[src/rtl/note_scheduler.sv]
// -----------------------------------------------------------------------------
// note_scheduler
//
// Walks one song of the song ROM word by word and presents each word to the
// sample generator's load interface. Note words go out back-to-back, at three
// cycles per word (FETCH, DECODE, LOAD). An advance word is loaded and then
// the scheduler holds until the generator reports that the advance duration
// has elapsed. The end-of-song marker, or running off the end of the song
// window, parks the block in DONE.
//
// Ports
//   clk          system clock
//   reset        asynchronous, active-low reset
//   play_enable  1 = run, 0 = freeze state and all registers
//   new_song     1-cycle pulse: restart at word 0 of song_select
//   song_select  song to start, sampled on new_song
//   rom_addr     registered ROM address {song, index}
//   rom_data     ROM word, valid one cycle after rom_addr changes
//   voices_full  no free voice: note words wait in DECODE
//   advance      advance duration reached (from the sample generator)
//   note         rom_data[14:9] of the last captured word
//   duration     rom_data[8:3]  of the last captured word
//   meta         rom_data[2:0]  of the last captured word
//   type_signal  rom_data[15]: 0 = note, 1 = advance
//   load_count   1-cycle strobe, fields valid while high
//   song_done    high in DONE
//   busy         high in every state except IDLE and DONE
// -----------------------------------------------------------------------------
module note_scheduler #(
   parameter int SONG_BITS = 2,
   parameter int IDX_BITS  = 7
) (
   input  logic                          clk,
   input  logic                          reset,
   input  logic                          play_enable,
   input  logic                          new_song,
   input  logic [SONG_BITS-1:0]          song_select,
   output logic [SONG_BITS+IDX_BITS-1:0] rom_addr,
   input  logic [15:0]                   rom_data,
   input  logic                          voices_full,
   input  logic                          advance,
   output logic [5:0]                    note,
   output logic [5:0]                    duration,
   output logic [2:0]                    meta,
   output logic                          type_signal,
   output logic                          load_count,
   output logic                          song_done,
   output logic                          busy
);

   typedef enum logic [2:0] {
      ST_IDLE     = 3'd0,
      ST_FETCH    = 3'd1,
      ST_DECODE   = 3'd2,
      ST_LOAD     = 3'd3,
      ST_WAIT_ADV = 3'd4,
      ST_DONE     = 3'd5
   } state_t;

   localparam logic [IDX_BITS-1:0] IDX_LAST = {IDX_BITS{1'b1}};
   localparam logic [IDX_BITS-1:0] IDX_ONE  = {{(IDX_BITS-1){1'b0}}, 1'b1};
   localparam logic [15:0]         END_WORD = 16'h8000;

   state_t                          state_r, state_s;
   logic [SONG_BITS-1:0]            song_r, song_s;
   logic [IDX_BITS-1:0]             idx_r, idx_s;
   logic [SONG_BITS+IDX_BITS-1:0]   rom_addr_r;
   logic [5:0]                      note_r, duration_r;
   logic [2:0]                      meta_r;
   logic                            type_r;
   logic                            load_r, load_s;
   logic                            done_r, done_s;
   logic                            busy_r, busy_s;
   logic                            capture_s;

   // Next-state, index and field-capture decisions.
   always_comb begin
      state_s   = state_r;
      song_s    = song_r;
      idx_s     = idx_r;
      capture_s = 1'b0;

      if (new_song) begin
         // Restart wins over every state and over play_enable.
         song_s  = song_select;
         idx_s   = {IDX_BITS{1'b0}};
         state_s = ST_FETCH;
      end else if (play_enable) begin
         case (state_r)
            ST_IDLE: begin
               state_s = ST_IDLE;
            end
            ST_FETCH: begin
               state_s = ST_DECODE;
            end
            ST_DECODE: begin
               if (rom_data == END_WORD) begin
                  state_s = ST_DONE;
               end else begin
                  // rom_addr does not move while stalled, so re-capturing
                  // every cycle keeps the same word on the fields.
                  capture_s = 1'b1;
                  if (!rom_data[15] && voices_full) begin
                     state_s = ST_DECODE;
                  end else begin
                     state_s = ST_LOAD;
                  end
               end
            end
            ST_LOAD: begin
               if (type_r) begin
                  state_s = ST_WAIT_ADV;
               end else if (idx_r == IDX_LAST) begin
                  // Off the end of the song window: finish, address kept.
                  state_s = ST_DONE;
               end else begin
                  idx_s   = idx_r + IDX_ONE;
                  state_s = ST_FETCH;
               end
            end
            ST_WAIT_ADV: begin
               if (!advance) begin
                  state_s = ST_WAIT_ADV;
               end else if (idx_r == IDX_LAST) begin
                  state_s = ST_DONE;
               end else begin
                  idx_s   = idx_r + IDX_ONE;
                  state_s = ST_FETCH;
               end
            end
            ST_DONE: begin
               state_s = ST_DONE;
            end
            default: begin
               state_s = ST_IDLE;
            end
         endcase
      end else begin
         state_s = state_r;
      end

      // Strobe only on entry to LOAD, so a pause inside LOAD never repeats it.
      load_s = (state_s == ST_LOAD) && (state_r != ST_LOAD);
      done_s = (state_s == ST_DONE);
      busy_s = (state_s != ST_IDLE) && (state_s != ST_DONE);
   end

   // State, address and status registers.
   always_ff @(posedge clk or negedge reset) begin
      if (!reset) begin
         state_r    <= ST_IDLE;
         song_r     <= {SONG_BITS{1'b0}};
         idx_r      <= {IDX_BITS{1'b0}};
         rom_addr_r <= {(SONG_BITS+IDX_BITS){1'b0}};
         load_r     <= 1'b0;
         done_r     <= 1'b0;
         busy_r     <= 1'b0;
      end else begin
         state_r    <= state_s;
         song_r     <= song_s;
         idx_r      <= idx_s;
         rom_addr_r <= {song_s, idx_s};
         load_r     <= load_s;
         done_r     <= done_s;
         busy_r     <= busy_s;
      end
   end

   // Field registers: hold the last captured word between loads.
   always_ff @(posedge clk or negedge reset) begin
      if (!reset) begin
         note_r     <= 6'd0;
         duration_r <= 6'd0;
         meta_r     <= 3'd0;
         type_r     <= 1'b0;
      end else if (capture_s) begin
         note_r     <= rom_data[14:9];
         duration_r <= rom_data[8:3];
         meta_r     <= rom_data[2:0];
         type_r     <= rom_data[15];
      end else begin
         note_r     <= note_r;
         duration_r <= duration_r;
         meta_r     <= meta_r;
         type_r     <= type_r;
      end
   end

   assign rom_addr    = rom_addr_r;
   assign note        = note_r;
   assign duration    = duration_r;
   assign meta        = meta_r;
   assign type_signal = type_r;
   assign load_count  = load_r;
   assign song_done   = done_r;
   assign busy        = busy_r;

endmodule

[config.mk]
export PLATFORM = asap7
export DESIGN_NAME = note_scheduler
export DESIGN_NICKNAME = d
export VERILOG_FILES = /design/src/rtl/note_scheduler.sv
export SDC_FILE = /design/constraint.sdc
export NUM_CORES = 1
export LEC_CHECK = 0
export BUFFER_PORTS_ARGS = -buffer_cell BUFx2_ASAP7_75t_R
export CAP_MARGIN = 20
export CORE_AREA = 1 1 7.7 7.9
export CORNER = TC
export CTS_CLUSTER_SIZE = 25
export DETAILED_ROUTE_END_ITERATION = 6
export DIE_AREA = 0 0 8.7 8.9
export MAX_ROUTING_LAYER = M5
export PLACE_DENSITY = 0.85
export SLEW_MARGIN = 20
export SYNTH_ARGS = -nofsm -noshare
export SYNTH_HDL_FRONTEND = slang
export SYNTH_SLANG_ARGS = --single-unit
export TNS_END_PERCENT = 5
[constraint.sdc]
# times in ps, capacitances in fF
create_clock -name clk -period 443 [get_ports clk]
set_clock_uncertainty 15 [all_clocks]
set_input_delay 88.6 -clock clk [delete_from_list [all_inputs] [get_ports clk]]
set_output_delay 88.6 -clock clk [all_outputs]
set_load 2 [all_outputs]
After elaboration in Yosys (flattened, before gate mapping) --
Cells that the tools add are included.
Operators by class: $add $sub $neg 1, eq/ne operators 11, multiplexer cells 19, reduce and logical (&&, ||, !) cells 5
Operator list (count):
- $mux W7 | 5
- $mux W3 | 6
- $eq A16 B16 Y1 const B | 1
- $pmux W3 S5 | 1
- $pmux W7 S2 | 1
- $eq A3 B2 Y1 const B | 3
- $eq A3 B3 Y1 const B | 3
- $add A7 B1 Y7 const B | 1
- $eq A7 B7 Y1 const B | 1
- $mux W1 | 5
- $eq A3 B1 Y1 const B | 1
- $logic_and A1 B1 Y1 | 3
- $ne A3 B2 Y1 const B | 1
- $ne A3 B3 Y1 const B | 1
- $reduce_bool A3 Y1 | 1
- $mux W2 | 1
- $logic_not A1 Y1 | 1
Word-level totals: bits in registers 40, bits of input ports 24, output and inout port bits 28, word-level logic and storage cells 47

Logic depth before layout (Yosys ltp) --
depth in word-level cells 9, depth in mapped cells 7, gate-level depth less buffers 6

Least setup slack after synthesis --
No wires, ideal clock.
path kind input port to flip-flop, from input port rom_data[1], to register done_r, in the netlist song_done, setup time 18.5 ps, data arrival time 286.6 ps, required time 409.5 ps, slack 123.0 ps, stages on the path 7, buffers on the path 1, cells stage by stage OR4x1 > OR5x1 > NOR2x2 > AO22x1 > AO21x1 > BUFx6f > AND2x4
Between the ends: word-level cells in the longest chain between the ends 6
Ends and longest elaborated chain:
- from (decl) | RTL line 39 | input logic [15:0] rom_data,
- $eq A16 B16 Y1 | RTL line 97 | if (rom_data == END_WORD) begin
- $mux W3 | RTL line 97
- $pmux W3 S5 | RTL line 89 | case (state_r)
- $mux W3 | RTL line 88 | end else if (play_enable) begin
- $mux W3 | RTL line 83 | if (new_song) begin
- via state_s[2] | RTL line 64 | state_t state_r, state_s;
- $eq A3 B3 Y1 | RTL line 144 | done_s = (state_s == ST_DONE);
- via done_s | RTL line 72 | logic done_r, done_s;
- to (signal assigned) | RTL line 164 | done_r <= done_s;
- to (decl) | RTL line 72
The timed path passes the listed nets, and every way through them passes these cells. A chain may end at the register's enable or synchronous reset.

==> results.py <==
metrics = {
    "worst_hold_path": {
        "hold_path_class": "input port to async pin",
    },
    "detailed_routing": {
        "ant_nets": 0,
        "routed_wl_um": 461,
        "vias": 1842,
        "via_per_inst": 5.90,
        "first_pass_iters": 2,
        "drc": 0,
        "wl_per_cell_um": 1.48,
        "drt-initial-drc-count": 57,
    },
    "setup_path": {
        "cp_num_cells": 6,
        "cp_common_cell": "OR4x1",
        "required_ps": 462,
        "crit_path_max_incr_delay_ps": 82,
        "path_buf_inv": 1,
        "cp.arrival_ps": 350,
        "path_max_fanout": 5,
        "cp_slowest_cell": "DFFASRHQNx1",
        "crit_family": "simple AND/OR/NAND/NOR gates",
        "start_kind": "flop",
        "end_kind": "flop",
        "cp_cell_sequence": "OR4x1, OR4x1, INVx2, AO21x2, AO21x1, AND2x4",
        "critical_path_class": "flop to flop",
        "rr_worst_depth": 6,
    },
    "layout": {
        "drive_gt1_share_pct": 37.0,
        "fin_nets": 286,
        "antennaDiodeCount": 0,
        "final_area_um2": 31.4,
        "multiInputGateArea_um2": 10.8,
        "fill_cells": 256,
        "regArea_um2": 11.8,
        "syn2layout_area_growth_pct": 27.1,
    },
    "yosys": {
        "synth_top_area_share_pct": 47.5,
        "yosys.area.top_type": "DFFASRHQNx1",
        "seq_area_frac_synth_pct": 47.5,
        "synthCells": 179,
        "ys_warn_count": 1,
        "ys_types": 32,
        "yosys-top-cells-area": "DFFASRHQNx1 (47%), AO21x1 (8.1%), AND2x2 (7.1%), INVx1 (6.4%), OAI22x1 (3.5%)",
        "syn_area_um2": 24.7,
        "ys_seq_elements": 31,
        "syn_avg_cell_area_um2": 0.138,
    },
    "cts": {
        "post_cts_resize_count": 0,
        "clock_latency_ps": 50,
        "postCtsSetupBuffers": 0,
        "clock_path_buffers": 2,
        "clk_pin_slew_worst_paths_ps": 28,
        "cts_tree": "built",
        "root_buffer": "BUFx2",
        "clock-sinks": 31,
        "postCtsHoldBufs": 0,
        "htree_levels": 2,
        "numCtsBuffers": 5,
    },
    "power": {
        "p_leak_nw": 22.3,
        "power.density_nw_per_um2": 6800,
        "vdd_drop_max_mv": 1.44,
    },
    "job": {
        "drv_cap": 0,
    },
    "sta": {
        "grt_setup_unrepaired": "false",
        "fin_crit_sh_pct": 74.9,
        "hold_viol_final": 0,
        "min_period_ps": 332,
        "drv_slew": 0,
        "setup_violations": 0,
        "max_slew_margin_pct": 56.7,
        "worst_slack_ps": 111,
        "tns_ps": 0,
        "max_freq_mhz": 3010,
        "tightest_slew_ps": 138,
        "holdWs_ps": 39.7,
    },
    "floorplanning": {
        "rows": 25,
        "die_w_um": 8.70,
        "coreArea_um2": 44.8,
        "dieHeight_um": 8.90,
        "io_pins": 52,
        "initial_core_util_pct": 55.2,
        "dieArea_um2": 77.4,
    },
    "global_routing": {
        "grt_pass1_wl_um": 763,
        "busiest_layer": "M2",
        "grt_max_degree": 32,
        "grt_pass1_vias": 1750,
        "grtUsagem4_pct": 1.69,
        "grt_overflow": 0,
        "grt_usage_pct": 10.1,
        "grt_util_m3_pct": 15.5,
        "gr-usage-m2_pct": 16.3,
    },
    "run_status": {
        "status": "finished, final reports clean",
    },
    "placed_design": {
        "place_hpwl_um": 370,
        "place_congestion": 0.541,
        "port_buffers": 51,
        "post_dp_cell_area_um2": 30.7,
        "pre_cts_ws_ps": 93.5,
    },
}
## sequential cells by signal (all words and copies together) (netlist names)
signal and flops:
duration 6, song_done 1, rom_addr 9, type_signal 1, state_r 3, meta 3
note 6, busy 1, load_count 1
## worst paths after layout
| path | slack, ps | startpoint | endpoint |
|---|---|---|---|
| worst max-delay path | 111 | rom_addr[3] | song_done |
| worst min register to register | 50 | rom_addr[1] | rom_addr[1] |
| min in group clk | 47 | new_song | rom_addr[6] |
| worst min-delay path | 40 | reset | note[2] |
| max in group asynchronous | 338 | reset | load_count |
| worst max register to register | 111 | rom_addr[3] | song_done |
## kinds of logic (layout without fill, tap and decap cells)
group | after synthesis | in the layout | synth area share, %
flip-flops | 31 | 31 | 47.5
other | 1 | 31 | 0.177
AO/OA/AOI/OAI | 49 | 49 | 21.4
buffers and inverters | 42 | 95 | 8.72
AND/OR/NAND/NOR | 56 | 56 | 22.2
## placed cells by master, fill, tap and decap left out, drive strengths merged
cell       count
TIEHI         31
INV           37
OR5            2
OAI22          6
NAND2          5
NOR3           2
BUF           58
OR3            8
OR2            3
OA21           8
OA211          1
AND3           4
AO21          24
OR4            5
AND4           1
AOI211         1
DFFASRHQN     31
AO22           1
OA31           1
NOR2           5
AOI21          2
AO32           2
OAI21          2
AOI22          1
AND2          21
## Yosys cell counts
| cell type | n |
|---|---|
| TIEHIx1 | 1 |
| OR2x2 | 3 |
| OAI22x1 | 6 |
| NOR3x2 | 1 |
| AO22x1 | 1 |
| OR4x1 | 5 |
| AOI211x1 | 1 |
| AOI22x1 | 1 |
| AO32x1 | 2 |
| BUFx2 | 2 |
| AO21x2 | 1 |
| BUFx3 | 1 |
| OAI21x1 | 2 |
| AND2x4 | 1 |
| DFFASRHQNx1 | 31 |
| AND4x1 | 1 |
| AND2x2 | 20 |
| OA211x2 | 1 |
| INVx1 | 36 |
| INVx2 | 1 |
| AO21x1 | 23 |
| OR3x1 | 8 |
| OA21x2 | 8 |
| BUFx6f | 2 |
| NOR3x1 | 1 |
| OR5x1 | 2 |
| NOR2x1 | 3 |
| NAND2x1 | 5 |
| NOR2x2 | 2 |
| AOI21x1 | 2 |
| OA31x2 | 1 |
| AND3x1 | 4 |
## layer usage
metal	part of all wire (%)	wire [um]
M2	34	158
M3	48	219
M4	8.9	41
M5	9.1	42
M6	0	0
M7	0	0
## area by class of cell
cell class / count / share of cell area (%)
Sequential cell: 31 / 37.4
Multi-Input combinational cell: 105 / 34.3
Timing Repair Buffer: 51 / 11.8
Inverter: 37 / 5.19
Tap cell: 50 / 4.64
Tie cell: 31 / 4.31
Clock buffer: 7 / 2.36
## through the flow
step           instances  total power [W]  utilization (%)
2_1_floorplan        209         0.000136                -
3_3_place_gp         305         0.000161             68.5
3_5_place_dp         305         0.000161             68.5
4_1_cts              312         0.000215             70.1
5_1_grt              312         0.000221             70.1
6_report             312         0.000214             70.1
## where the power goes
group	leakage (nW)	internal, W	switching, W
clock network	0.887	0.0000284	0.0000264
registers	4.92	0.0000821	0.00000601
logic	16.5	0.0000323	0.0000386
total	22.3	0.000143	0.0000710
(Power assumes the default switching activity.)
